--- config.mk ---
export PLATFORM = asap7
export DESIGN_NAME = adc_cfg_spi_writer
export DESIGN_NICKNAME = d
export VERILOG_FILES = /design/src/rtl/adc_cfg_pkg.sv /design/src/rtl/adc_cfg_sclk_gen.sv /design/src/rtl/adc_cfg_spi_writer.sv
export SDC_FILE = /design/constraint.sdc
export NUM_CORES = 1
export LEC_CHECK = 0
export BUFFER_PORTS_ARGS = -buffer_cell BUFx2_ASAP7_75t_R
export CAP_MARGIN = 40
export CORE_MARGIN = 1
export CORE_UTILIZATION = 58
export CORNER = TC
export CTS_CLUSTER_SIZE = 24
export DETAILED_ROUTE_END_ITERATION = 7
export PLACE_DENSITY = 0.78
export SYNTH_ARGS = -nofsm -noshare
export SYNTH_HDL_FRONTEND = slang
export SYNTH_SLANG_ARGS = --single-unit
export TNS_END_PERCENT = 10
--- constraint.sdc ---
# times in ps, capacitances in fF
create_clock -name clk_i -period 320 [get_ports clk_i]
set_input_delay 64 -clock clk_i [delete_from_list [all_inputs] [get_ports clk_i]]
set_output_delay 64 -clock clk_i [all_outputs]
set_load 2 [all_outputs]
--- src/rtl/adc_cfg_pkg.sv ---
// Shared types and constants for the ADS5292 configuration serial writer.
package adc_cfg_pkg;

    localparam int unsigned WORD_W   = 24;
    localparam logic        SEN_IDLE = 1'b1;

    typedef enum logic [2:0] {
        StIdle,
        StInit,
        StLoad,
        StShift,
        StGap,
        StNext,
        StFin
    } state_e;

    // Counter width for a modulus of n; never narrower than one bit.
    function automatic int unsigned cnt_w(input int unsigned n);
        return (n > 1) ? $clog2(n) : 1;
    endfunction

endpackage

--- src/rtl/adc_cfg_sclk_gen.sv ---
// SCLK divider: low then high for CLK_DIV cycles each while enabled, idle low otherwise.
module adc_cfg_sclk_gen
    import adc_cfg_pkg::*;
#(
    parameter int unsigned CLK_DIV = 4
) (
    input  logic clk_i,
    input  logic rst_i,
    input  logic en_i,
    output logic sclk_o,
    output logic rise_o,
    output logic fall_o
);

    localparam int unsigned          DivW    = cnt_w(CLK_DIV);
    localparam logic [DivW-1:0]      DivLast = DivW'(CLK_DIV - 1);

    logic [DivW-1:0] div_q;
    logic            sclk_q;
    logic            wrap;

    assign wrap = en_i && (div_q == DivLast);

    always_ff @(posedge clk_i) begin
        if (rst_i || !en_i) begin
            div_q  <= '0;
            sclk_q <= 1'b0;
        end else if (wrap) begin
            div_q  <= '0;
            sclk_q <= ~sclk_q;
        end else begin
            div_q  <= div_q + 1'b1;
        end
    end

    // Strobes flag the edge on which sclk is about to change.
    assign rise_o = wrap & ~sclk_q;
    assign fall_o = wrap & sclk_q;
    assign sclk_o = sclk_q;

endmodule

--- src/rtl/adc_cfg_spi_writer.sv ---
// Serialises 24-bit ADS5292 config words onto SEN/SCLK/SDATA, either as a single write
// or by stepping the upstream register unit through its auto-config list.
module adc_cfg_spi_writer
    import adc_cfg_pkg::*;
#(
    parameter int unsigned CLK_DIV   = 4,
    parameter int unsigned GAP_CYC   = 4,
    parameter int unsigned MAX_WORDS = 8
) (
    input  logic              clk_i,
    input  logic              rst_i,
    input  logic              start_auto_i,
    input  logic              wr_req_i,
    input  logic [WORD_W-1:0] reg_in_i,
    input  logic              end_auto_i,
    output logic              init_reg_o,
    output logic              incr_reg_o,
    output logic              auto_run_o,
    output logic              busy_o,
    output logic              done_o,
    output logic              err_o,
    output logic              adc_sen_o,
    output logic              adc_sclk_o,
    output logic              adc_sdata_o
);

    localparam int unsigned     GapW    = cnt_w(GAP_CYC);
    localparam logic [GapW-1:0] GapLast = GapW'(GAP_CYC - 1);
    localparam logic [3:0]      WordMax = 4'(MAX_WORDS);

    state_e            state_q;
    logic [WORD_W-1:0] shift_q;
    logic [4:0]        bit_cnt_q;
    logic [GapW-1:0]   gap_cnt_q;
    logic [3:0]        word_cnt_q;
    logic              last_q;
    logic              init_reg_q, incr_reg_q, auto_run_q, busy_q, done_q, err_q;
    logic              sen_q, sdata_q;

    logic sclk, sclk_rise, sclk_fall;
    logic unused_rise;

    adc_cfg_sclk_gen #(
        .CLK_DIV (CLK_DIV)
    ) u_sclk_gen (
        .clk_i  (clk_i),
        .rst_i  (rst_i),
        .en_i   (state_q == StShift),
        .sclk_o (sclk),
        .rise_o (sclk_rise),
        .fall_o (sclk_fall)
    );

    // Data moves only on the falling transition, so the rise strobe is not needed here.
    assign unused_rise = sclk_rise;

    always_ff @(posedge clk_i) begin
        if (rst_i) begin
            state_q    <= StIdle;
            shift_q    <= '0;
            bit_cnt_q  <= '0;
            gap_cnt_q  <= '0;
            word_cnt_q <= '0;
            last_q     <= 1'b0;
            init_reg_q <= 1'b0;
            incr_reg_q <= 1'b0;
            auto_run_q <= 1'b0;
            busy_q     <= 1'b0;
            done_q     <= 1'b0;
            err_q      <= 1'b0;
            sen_q      <= SEN_IDLE;
            sdata_q    <= 1'b0;
        end else begin
            init_reg_q <= 1'b0;
            incr_reg_q <= 1'b0;
            done_q     <= 1'b0;
            err_q      <= 1'b0;
            unique case (state_q)
                StIdle: begin
                    if (start_auto_i) begin
                        state_q    <= StInit;
                        auto_run_q <= 1'b1;
                        busy_q     <= 1'b1;
                        init_reg_q <= 1'b1;
                    end else if (wr_req_i) begin
                        state_q    <= StLoad;
                        busy_q     <= 1'b1;
                    end
                end
                StInit: state_q <= StLoad;
                StLoad: begin
                    shift_q   <= reg_in_i;
                    sdata_q   <= reg_in_i[WORD_W-1];
                    sen_q     <= ~SEN_IDLE;
                    last_q    <= auto_run_q ? end_auto_i : 1'b1;
                    bit_cnt_q <= '0;
                    if (word_cnt_q != WordMax) begin
                        word_cnt_q <= word_cnt_q + 1'b1;
                    end
                    state_q   <= StShift;
                end
                StShift: begin
                    if (sclk_fall) begin
                        if (bit_cnt_q == 5'(WORD_W - 1)) begin
                            sen_q     <= SEN_IDLE;
                            sdata_q   <= 1'b0;
                            gap_cnt_q <= '0;
                            state_q   <= StGap;
                        end else begin
                            bit_cnt_q <= bit_cnt_q + 1'b1;
                            shift_q   <= shift_q << 1;
                            sdata_q   <= shift_q[WORD_W-2];
                        end
                    end
                end
                StGap: begin
                    if (gap_cnt_q == GapLast) begin
                        if (last_q) begin
                            state_q    <= StFin;
                            done_q     <= 1'b1;
                        end else if (word_cnt_q == WordMax) begin
                            // Runaway list: abort without a done pulse.
                            state_q    <= StIdle;
                            err_q      <= 1'b1;
                            auto_run_q <= 1'b0;
                            busy_q     <= 1'b0;
                            word_cnt_q <= '0;
                        end else begin
                            state_q    <= StNext;
                            incr_reg_q <= 1'b1;
                        end
                    end else begin
                        gap_cnt_q <= gap_cnt_q + 1'b1;
                    end
                end
                StNext: state_q <= StLoad;
                StFin: begin
                    state_q    <= StIdle;
                    auto_run_q <= 1'b0;
                    busy_q     <= 1'b0;
                    word_cnt_q <= '0;
                end
                default: state_q <= StIdle;
            endcase
        end
    end

    assign init_reg_o  = init_reg_q;
    assign incr_reg_o  = incr_reg_q;
    assign auto_run_o  = auto_run_q;
    assign busy_o      = busy_q;
    assign done_o      = done_q;
    assign err_o       = err_q;
    assign adc_sen_o   = sen_q;
    assign adc_sclk_o  = sclk;
    assign adc_sdata_o = sdata_q;

endmodule

==> summary.txt, run 1 <==
vias in the first global route - 2,526
share of cells above drive strength 1 - 0.3560
Min Clock Period, post-route - 294.9 ps
# DRC - 0
Area Growth Syn to Fin - 12.22%
worst slew pin tran - 103.8 ps
post-synthesis cell count - 272
DR vias/cell - 7.090
hold path start - rst_i
Switch Pwr - 0.0002502 W
largest net degree at the start of global routing - 45
Hold-fix buffers, CTS - 0
Initial DRC Count - 59
Layout Skew - 5.404 ps
CP max stage cell - DFFHQNx1
Primary FF master, synth - DFFHQNx1
n_diodes - 0
Mapped Area - 36.87 sq um
run status - finished, final reports clean
Worst path max stage delay - 79 ps
Pre-antenna DRT Iters - 3
M2 wire length - 256 um
final setup violation count - 0
leakage power - 33.86 nW
syn_nets - 301
CTS tree - built
wire length on M3 - 294 um
die area - 99.46 sq um
Crit. End Element - flop
Num CTS Buffers - 5
Highest Signal Layer - M5
Design Area, Final - 41.38 sq um
final slew viol count - 0
# clock sinks - 49
row count - 29
gr usage total - 0.08014
final net count - 337
max-cap violations - 0
Port Buf Inserts - 37
clk slew on worst S/H paths - 44 ps
number of synthesized register bits - 49
Ports - 38
PostCTS Resize Cnt - 0
Root Driver - BUFx2
Sum Neg Setup Slack - 0 ps
startpoint types - flop
dpl cell area - 40.66 sq um
GRT overflow - 0
fin crit share - 0.9215
via count - 2,602
Max Root-Sink Buffers - 2
post-CTS setup buffers - 0
CP max FO - 25
Clk pwr share - 0.131
final WL - 629 um
Syn Area/Cell - 0.1356 sq um
Buf+Inv Stages, Crit Path - 0
Switching Share - 0.3641
RSZ-0062 raised after global routing - no
Detailed Place HPWL - 451.3 um
PwrDens - 16,610 nW/um^2
CP most frequent cell - OA211x2
Slew Limit Headroom - 0.6758
Final ANT Viol Nets - 0
Worst setup startpoint - u_sclk_gen.div_q[0]
routability cong. - 0.5615
maximum clock rate - 3391 MHz
Logic pwr share - 0.410
worst skew pair latency - 57 ps
worst min path class - input pin to flop
Reg-to-Reg Start - u_sclk_gen.div_q[0]
Die H - 9.973 um
Final Hold Vio Count - 0
Syn. warnings - 1
core area - 62.15 sq um
die width - 9.973 um
critical path arrival - 336 ps
VDD IR max - 0.005290 V
CP top delay family - compound AO/OA/AOI/OAI gates
Initial Utilization - 0.5932
critical path cell sequence - NOR3x1, OA211x2, OA21x2, OA211x2, AOI211x1
Cell variety after synth - 26
CP Class - flop to flop
post-synthesis sequential area ratio - 0.3875
H-tree level count - 2
CP required - 361 ps
DR WL M4 - 51 um
ys async rst share - 0
first-pass GRT wire length - 1056 um
drt wl/cell - 1.714 um
Int Pwr - 0.0004370 W
power share of the sequential group - 0.459
## worst paths after layout
check / slack (ps) / endpoint / cells past startpoint
worst min register to register: 51 / busy_o / 1
worst max-delay path: 25 / shift_q[17] / 5
worst max register to register: 25 / shift_q[17] / 5
worst min-delay path: 25 / word_cnt_q[3] / 2
## layout by cell type (no fill, tap or decap)
master | Yosys | final
OA21x2 | 11 | 11
AOI21x1 | 5 | 5
AO32x1 | 2 | 2
BUFx2 | 15 | 42
OR4x1 | 7 | 7
NOR2x1 | 4 | 4
OR2x2 | 3 | 3
DFFHQNx1 | 49 | 49
OAI22x1 | 1 | 1
AO221x1 | 1 | 1
BUFx10 | 0 | 1
INVx1 | 28 | 28
BUFx3 | 3 | 12
XOR2x2 | 1 | 1
OAI21x1 | 11 | 11
AO21x1 | 6 | 6
NOR3x1 | 2 | 2
OA22x2 | 2 | 2
OA211x2 | 28 | 28
INVx3 | 0 | 2
AND4x1 | 5 | 5
BUFx6f | 3 | 1
NAND2x1 | 29 | 29
OR5x1 | 1 | 1
AND2x2 | 7 | 7
AND3x1 | 9 | 9
OR3x1 | 14 | 14
AOI211x1 | 25 | 25
## kinds of logic (layout without fill, tap and decap cells)
logic type             after synthesis  in the layout  synth area share
XOR/XNOR                             1              1          0.004350
flip-flops                          49             49            0.3875
AND/OR/NAND/NOR                     81             81            0.2017
buffers and inverters               49             86           0.08185
AO/OA/AOI/OAI                       92             92            0.3246
## power by group through the flow
stage | Combinational, W | Clock (W) | Sequential, W
global placement | 0.000278 | 0 | 0.000324
global route | 0.000296 | 0.0000962 | 0.000319
finish | 0.000281 | 0.0000903 | 0.000315
CTS | 0.000282 | 0.0000915 | 0.000315
floorplan | 0.000252 | 0 | 0.000317
detailed placement | 0.000281 | 0 | 0.000324
## synthesized netlist by cell type (4+ instances only)
master / instances / area [sq um]
AND4x1: 5 / 0.5103
DFFHQNx1: 49 / 14.29
NOR2x1: 4 / 0.3499
AND3x1: 9 / 0.7873
OA21x2: 11 / 1.123
INVx1: 28 / 1.225
NAND2x1: 29 / 2.537
OR4x1: 7 / 0.7144
AOI211x1: 25 / 4.374
AND2x2: 7 / 0.6124
AOI21x1: 5 / 0.5832
AO21x1: 6 / 0.5249
OR3x1: 14 / 1.225
BUFx2: 15 / 1.094
OA211x2: 28 / 3.266
OAI21x1: 11 / 1.283
## layer usage
layer  vias up  GRT usage
M1        1044          -
M2        1386     0.1885
M3         143     0.1529
M5           0    0.02742
M6           0          0
M7           -          0
M4          29    0.02219
## layout make-up
class	count	area [sq um]
clock buffers	6	0.5686
clock inverters	2	0.1458
fillers	332	20.78
inverters	28	1.225
multi-input cells	174	19.57
flip-flops and latches	49	14.29
well taps	58	1.691
repair buffers	50	3.893
## flip-flops by register name, indices dropped and copies added, names as in the netlist
signal / count
adc_sdata_o: 1
last_q: 1
state_q: 3
shift_q: 23
gap_cnt_q: 2
err_o: 1
done_o: 1
u_sclk_gen.sclk_o: 1
busy_o: 1
init_reg_o: 1
auto_run_o: 1
bit_cnt_q: 5
u_sclk_gen.div_q: 2
word_cnt_q: 4
incr_reg_o: 1
adc_sen_o: 1
## through the flow
step,setup WS [ps],total power (W),utilization,hold slack [ps],cells
after global routing,15.22,0.0007110,0.6657,22.65,367
after detailed placement,38.84,0.0006053,0.6542,53.56,359
after floorplan,47.75,0.0005695,-,51.52,272
after CTS,28.21,0.0006889,0.6657,24.06,367
final,25.10,0.0006872,0.6657,25.40,367
after global placement,43.63,0.0006016,0.6542,52.67,359
## worst reg2reg max path: stages, from the launching register on
cell and delay [ps]:
DFFHQNx1 79, NOR3x1 34, OA211x2 48, OA21x2 45
OA211x2 57, AOI211x1 16
No activity file was read; power rests on OpenSTA's default activity.
==> run 2: changes to the inputs <==
--- a/config.mk
+++ b/config.mk
@@ -8,11 +8,11 @@
 export BUFFER_PORTS_ARGS = -buffer_cell BUFx2_ASAP7_75t_R
 export CAP_MARGIN = 40
 export CORE_MARGIN = 1
-export CORE_UTILIZATION = 58
+export CORE_UTILIZATION = 52
 export CORNER = TC
 export CTS_CLUSTER_SIZE = 24
 export DETAILED_ROUTE_END_ITERATION = 7
-export PLACE_DENSITY = 0.78
+export PLACE_DENSITY = 0.74
 export SYNTH_ARGS = -nofsm -noshare
 export SYNTH_HDL_FRONTEND = slang
 export SYNTH_SLANG_ARGS = --single-unit
==> constraint.sdc (replaced) <==
# times in ps, capacitances in fF
create_clock -name clk_i -period 240 [get_ports clk_i]
set_input_delay 48 -clock clk_i [delete_from_list [all_inputs] [get_ports clk_i]]
set_output_delay 48 -clock clk_i [all_outputs]
set_load 2 [all_outputs]
==> summary.txt, run 2 (synthesis gave the netlist of run 1 again) <==
Num CTS Buffers - 5
Min Clock Period, post-route - 254.5 ps
Slew Limit Headroom - 0.8112
Switch Pwr - 0.0003485 W
placed cells - 390
DR vias/cell - 6.694
final setup violation count - 29
vias in the first global route - 2,593
worst min path class - input pin to flop
Max Root-Sink Buffers - 2
M4 Track Usage GR - 0.01774
max-cap violations - 0
drt wl/cell - 1.654 um
PwrDens - 21,710 nW/um^2
fin crit share - 1.061
Clk pwr share - 0.124
Detailed Place HPWL - 477.7 um
worst hold slack - 4.723 ps
first-pass GRT wire length - 1108 um
Initial Utilization - 0.5439
clk slew on worst S/H paths - 45 ps
Area Growth Syn to Fin - 22.38%
Multi-input gate area - 19.73 sq um
R2R Path End - bit_cnt_q[4]
Root Driver - BUFx2
max FFs per register - 23
hold worst-path end - word_cnt_q[3]
Sequential Area - 14.29 sq um
worst skew pair latency - 58 ps
post-layout util - 0.6656
die width - 10.42 um
CP Class - flop to flop
core area - 67.80 sq um
Hold Path Stages - 2
CTS tree - built
run status - finished, violations left
Layout Skew - 5.940 ps
via count - 2,691
RSZ-0062 raised after global routing - yes
n_diodes - 0
Final ANT Viol Nets - 0
top flop regs - shift_q (23), bit_cnt_q (5), word_cnt_q (4)
die area - 108.6 sq um
critical path arrival - 298 ps
final setup margin - -14.53 ps
Logic pwr share - 0.453
maximum clock rate - 3929 MHz
Final Non-Filler Cells - 402
# DRC - 0
worst slew pin tran - 60.42 ps
hold path start - rst_i
share of cells above drive strength 1 - 0.4386
Ports - 38
Worst Reg-to-Reg Cells - 5
GRT overflow - 0
Largest Register - shift_q
violated checks - setup timing
final net count - 370
largest net degree at the start of global routing - 30
fill cell count - 349
Switching Share - 0.3557
Worst path max stage delay - 67 ps
final WL - 665 um
Port Buf Inserts - 37
H-tree level count - 2
Reg-to-Reg Start - state_q[2]
leakage power - 42.24 nW
gr usage total - 0.07671
Crit. End Element - flop
Pre-antenna DRT Iters - 3
CP max FO - 6
row count - 30
final slew viol count - 0
VDD IR max - 0.005392 V
Initial DRC Count - 55
# clock sinks - 49
M3 Resource Use GR - 0.1469
busiest grt layer - M2
CP max stage cell - DFFHQNx1
CP required - 283 ps
power share of the sequential group - 0.423
Total Power - 0.0009797 W
Die H - 10.42 um
CP most frequent cell - OR4x1
Final Hold Vio Count - 0
critical path cell sequence - INVx1, OR3x2, OR4x1, OR4x1, OAI21x1
commonest non-fill, non-tap cell in the layout - DFFHQNx1
routability cong. - 0.5578
routing usage on M2 - 0.1776
startpoint types - flop
most frequent cells in the layout - DFFHQNx1 (49), BUFx2 (41), BUFx3 (38)
minimum setup slack among reg-to-reg paths - -15 ps
Int Pwr - 0.0006312 W
run 2: cell count changes in the layout (fill, tap and decap cells not counted), sizes merged:
cell / previous run / this run
OA21: 11 / 12
BUF: 56 / 88
run 2: metrics by stage:
stage / setup TNS, ps / instance area (sq um) / setup slack [ps]
3_5_place_dp: -896.9 / 43.39 / -37.78
6_report: -262.8 / 45.13 / -14.53
4_1_cts: -219.4 / 45.02 / -14.47
2_1_floorplan: -784.0 / 36.89 / -29.35
5_1_grt: -494.5 / 45.13 / -21.62
3_3_place_gp: -802.6 / 43.39 / -33.42
run 2: worst max path at each step:
stage | start | endpoint | slack [ps] | cells past startpoint
5_1_grt | state_q[2] | bit_cnt_q[4] | -22 | 5
6_report | state_q[2] | bit_cnt_q[4] | -15 | 5
3_5_place_dp | bit_cnt_q[1] | shift_q[17] | -38 | 5
3_3_place_gp | bit_cnt_q[1] | shift_q[18] | -33 | 5
2_1_floorplan | bit_cnt_q[1] | shift_q[15] | -29 | 6
4_1_cts | state_q[2] | bit_cnt_q[4] | -14 | 5
run 2: layout make-up:
cell class,instances,share of cell area
clock buffer,6,0.01260
timing repair buffer,82,0.1628
clock inverter,2,0.003231
sequential,49,0.3166
multi-input combinational,175,0.4372
tap,60,0.03877
inverter,28,0.02876
run 2: what timing repair did:
item | in CTS | in global routing
setup buffers | 3 | 0
pin swaps | 15 | 11
hold endpoints to repair | 0 | 0
cloned | 1 | 0
resized for setup | 15 | 4
hold buffers | 0 | 0
endpoints found under the setup margin | 36 | 39
run 2: worst max-delay path, delay by kind of cell (launching register included):
family          cells  cell delay (ps)
compound gates      1               10
buf+inv             1               15
flops               1               67
simple gates        3              147
run 2: power groups by stage:
stage | combinational [W] | sequential, W | clock (W)
floorplan | 0.000336 | 0.000424 | 0
finish | 0.000444 | 0.000414 | 0.000121
detailed placement | 0.000422 | 0.000426 | 0
global route | 0.000464 | 0.000419 | 0.000129
global placement | 0.000418 | 0.000427 | 0
CTS | 0.000442 | 0.000414 | 0.000122
run 2: metal layers:
layer | routed length, um | up-vias
M4 | 50 | 30
M3 | 306 | 143
M6 | 0 | 0
M7 | 0 | -
M1 | - | 1112
M5 | 33 | 0
M2 | 274 | 1406
==> run 3: changes to the inputs <==
--- a/config.mk
+++ b/config.mk
@@ -5,14 +5,17 @@
 export SDC_FILE = /design/constraint.sdc
 export NUM_CORES = 1
 export LEC_CHECK = 0
+export ABC_AREA = 1
 export BUFFER_PORTS_ARGS = -buffer_cell BUFx2_ASAP7_75t_R
 export CAP_MARGIN = 40
+export CELL_PAD_IN_SITES_DETAIL_PLACEMENT = 1
+export CELL_PAD_IN_SITES_GLOBAL_PLACEMENT = 1
 export CORE_MARGIN = 1
-export CORE_UTILIZATION = 52
+export CORE_UTILIZATION = 42
 export CORNER = TC
 export CTS_CLUSTER_SIZE = 24
 export DETAILED_ROUTE_END_ITERATION = 7
-export PLACE_DENSITY = 0.74
+export PLACE_DENSITY = 0.75
 export SYNTH_ARGS = -nofsm -noshare
 export SYNTH_HDL_FRONTEND = slang
 export SYNTH_SLANG_ARGS = --single-unit
==> summary.txt, run 3 <==
run status - finished, violations left
violated checks - setup timing
Hold-fix buffers, CTS - 0
Syn Area/Cell - 0.1267 sq um
leakage power - 49.16 nW
M2 wire length - 313 um
worst skew pair latency - 59 ps
# DRC - 0
Primary FF master, synth - DFFHQNx1
vias in the first global route - 3,034
R2R Path End - word_cnt_q[2]
final slew viol count - 0
Port Buf Inserts - 37
Reg-to-Reg Start - state_q[2]
fin crit share - 1.016
Worst path max stage delay - 62 ps
n_diodes - 0
post-synthesis sequential area ratio - 0.3270
Slew Limit Headroom - 0.7901
RSZ-0062 raised after global routing - yes
CP max FO - 7
Initial DRC Count - 43
worst slew pin tran - 67.17 ps
clk slew on worst S/H paths - 45 ps
Initial Utilization - 0.4309
post-synthesis adder-cell area fraction - 0
Sequential Area - 14.30 sq um
GRT overflow - 0
share of cells above drive strength 1 - 0.3872
power share of the sequential group - 0.317
placed cells - 480
hold path start - reg_in_i[23]
Compound-Gate Fraction of Synth Area - 0.2219
gr usage total - 0.06560
Final ANT Viol Nets - 0
Num CTS Buffers - 5
largest net degree at the start of global routing - 37
final net count - 449
Die H - 12.20 um
largest family of logic cells by synthesized area - simple AND/OR/NAND/NOR gates
via count - 2,863
ys async rst share - 0
Root Driver - BUFx2
Min Clock Period, post-route - 243.8 ps
area share of the largest cell type after synthesis - 0.3270
Area Growth Syn to Fin - 22.09%
DR WL M4 - 47 um
CP required - 282 ps
core area - 101.4 sq um
VDD IR max - 0.006160 V
worst hold slack - 4.424 ps
Design Area, Final - 53.35 sq um
final setup violation count - 5
Clk pwr share - 0.115
H-tree level count - 2
PwrDens - 24,410 nW/um^2
CTS tree - built
Logic pwr share - 0.568
wire length on M3 - 366 um
critical path cell sequence - BUFx6f, INVx4, NOR2x2, NAND2x1, NOR2x1, NOR2x2, INVx3, OAI21x1, AOI21x1
syn_nets - 374
Worst setup startpoint - state_q[2]
synth top area cells - DFFHQNx1 (33%), OAI21x1 (11%), NOR2x1 (9.2%)
die area - 148.8 sq um
Switching Share - 0.4012
first-pass GRT wire length - 1302 um
Max Root-Sink Buffers - 2
count leader, synth - DFFHQNx1
CP Class - flop to flop
commonest non-fill, non-tap cell in the layout - DFFHQNx1
final WL - 750 um
Final Hold Vio Count - 0
Largest Register - shift_q
drt wl/cell - 1.515 um
Sum Neg Setup Slack - -11.01 ps
startpoint types - flop
DR vias/cell - 5.784
max FFs per register - 23
final setup margin - -3.843 ps
Hold Path Stages - 3
critical path arrival - 285 ps
Int Pwr - 0.0007797 W
die width - 12.20 um
post-synthesis cell count - 345
Worst Reg-to-Reg Cells - 9
post-synthesis xor/xnor area fraction - 0.01101
Syn. warnings - 1
Crit. End Element - flop
CP max stage cell - DFFHQNx1
number of synthesized register bits - 49
Detailed Place HPWL - 582.6 um
Highest Signal Layer - M5
dpl cell area - 50.74 sq um
row count - 37
max-cap violations - 0
# clock sinks - 49
top flop regs - shift_q (23), bit_cnt_q (5), word_cnt_q (4)
most frequent cells in the layout - DFFHQNx1 (48), NOR2x1 (44), BUFx2 (44)
Layout Skew - 6.406 ps
Cell variety after synth - 29
Final Non-Filler Cells - 495
Pre-antenna DRT Iters - 3
Ports - 38
worst min path class - input pin to flop
routability cong. - 0.5191
Switch Pwr - 0.0005224 W
Total Power - 0.001302 W
fill cell count - 708
minimum setup slack among reg-to-reg paths - -4 ps
top cells by count, synth - DFFHQNx1 (49), NOR2x1 (46), OAI21x1 (40)
area leader, netlist - DFFHQNx1
Mapped Area - 43.70 sq um
hold worst-path end - adc_sdata_o
Multi-input gate area - 26.19 sq um
CP most frequent cell - NOR2x2
simple-gate share of the synthesized area - 0.3500
maximum clock rate - 4101 MHz
run 3: cells by family (layout without fill, tap and decap cells):
logic type      count (synthesis)  count (layout)
buf+inv                        57             133
xor+xnor                        3               3
simple gates                  146             146
flops                          49              49
compound gates                 90              90
run 3: cell type report:
| cell class | count | share of cell area |
|---|---|---|
| Sequential cell | 49 | 0.2681 |
| Inverter | 40 | 0.03608 |
| Tap cell | 74 | 0.04045 |
| Multi-Input combinational cell | 239 | 0.4908 |
| Clock buffer | 8 | 0.01776 |
| Timing Repair Buffer | 85 | 0.1468 |
run 3: worst max path at each step:
stage                     cells after the start  slack (ps)            end
after floorplan                               6         -10    shift_q[16]
after global routing                          9         -13  word_cnt_q[2]
final                                         9          -4  word_cnt_q[2]
after detailed placement                      7         -15     state_q[2]
after global placement                        7          -9     state_q[2]
after CTS                                     7          -5     shift_q[8]
run 3: power groups by stage:
stage / Combinational [W] / Clock (W) / Sequential [W]
3_5_place_dp: 0.000678 / 0 / 0.000424
6_report: 0.000740 / 0.000149 / 0.000413
2_1_floorplan: 0.000576 / 0 / 0.000419
5_1_grt: 0.000775 / 0.000161 / 0.000418
3_3_place_gp: 0.000669 / 0 / 0.000423
4_1_cts: 0.000707 / 0.000152 / 0.000411
run 3: repair_timing:
action / CTS / global route
pin swaps: 2 / 4
setup buffers: 2 / 5
setup endpoints to repair: 26 / 37
gates resized for setup: 12 / 11
run 3: critical path: cells and delay by family, from the launching register on:
kind | cells | cell delay, ps
and+or+nand+nor | 4 | 75
DFF | 1 | 62
buffers and inverters | 3 | 60
AOI/OAI and AO/OA | 2 | 26
run 3: metal layers:
layer / track usage / vias to the layer above
M1: - / 1246
M2: 0.1446 / 1522
M3: 0.1333 / 75
M4: 0.02165 / 20
M5: 0.01990 / 0
M6: 0 / 0
M7: 0 / -
run 3: per-stage QoR:
step	setup WS [ps]	util
2_1_floorplan	-9.936	-
3_3_place_gp	-9.253	0.5003
3_5_place_dp	-15.48	0.5003
4_1_cts	-5.113	0.5167
5_1_grt	-12.90	0.5260
6_report	-3.843	0.5260
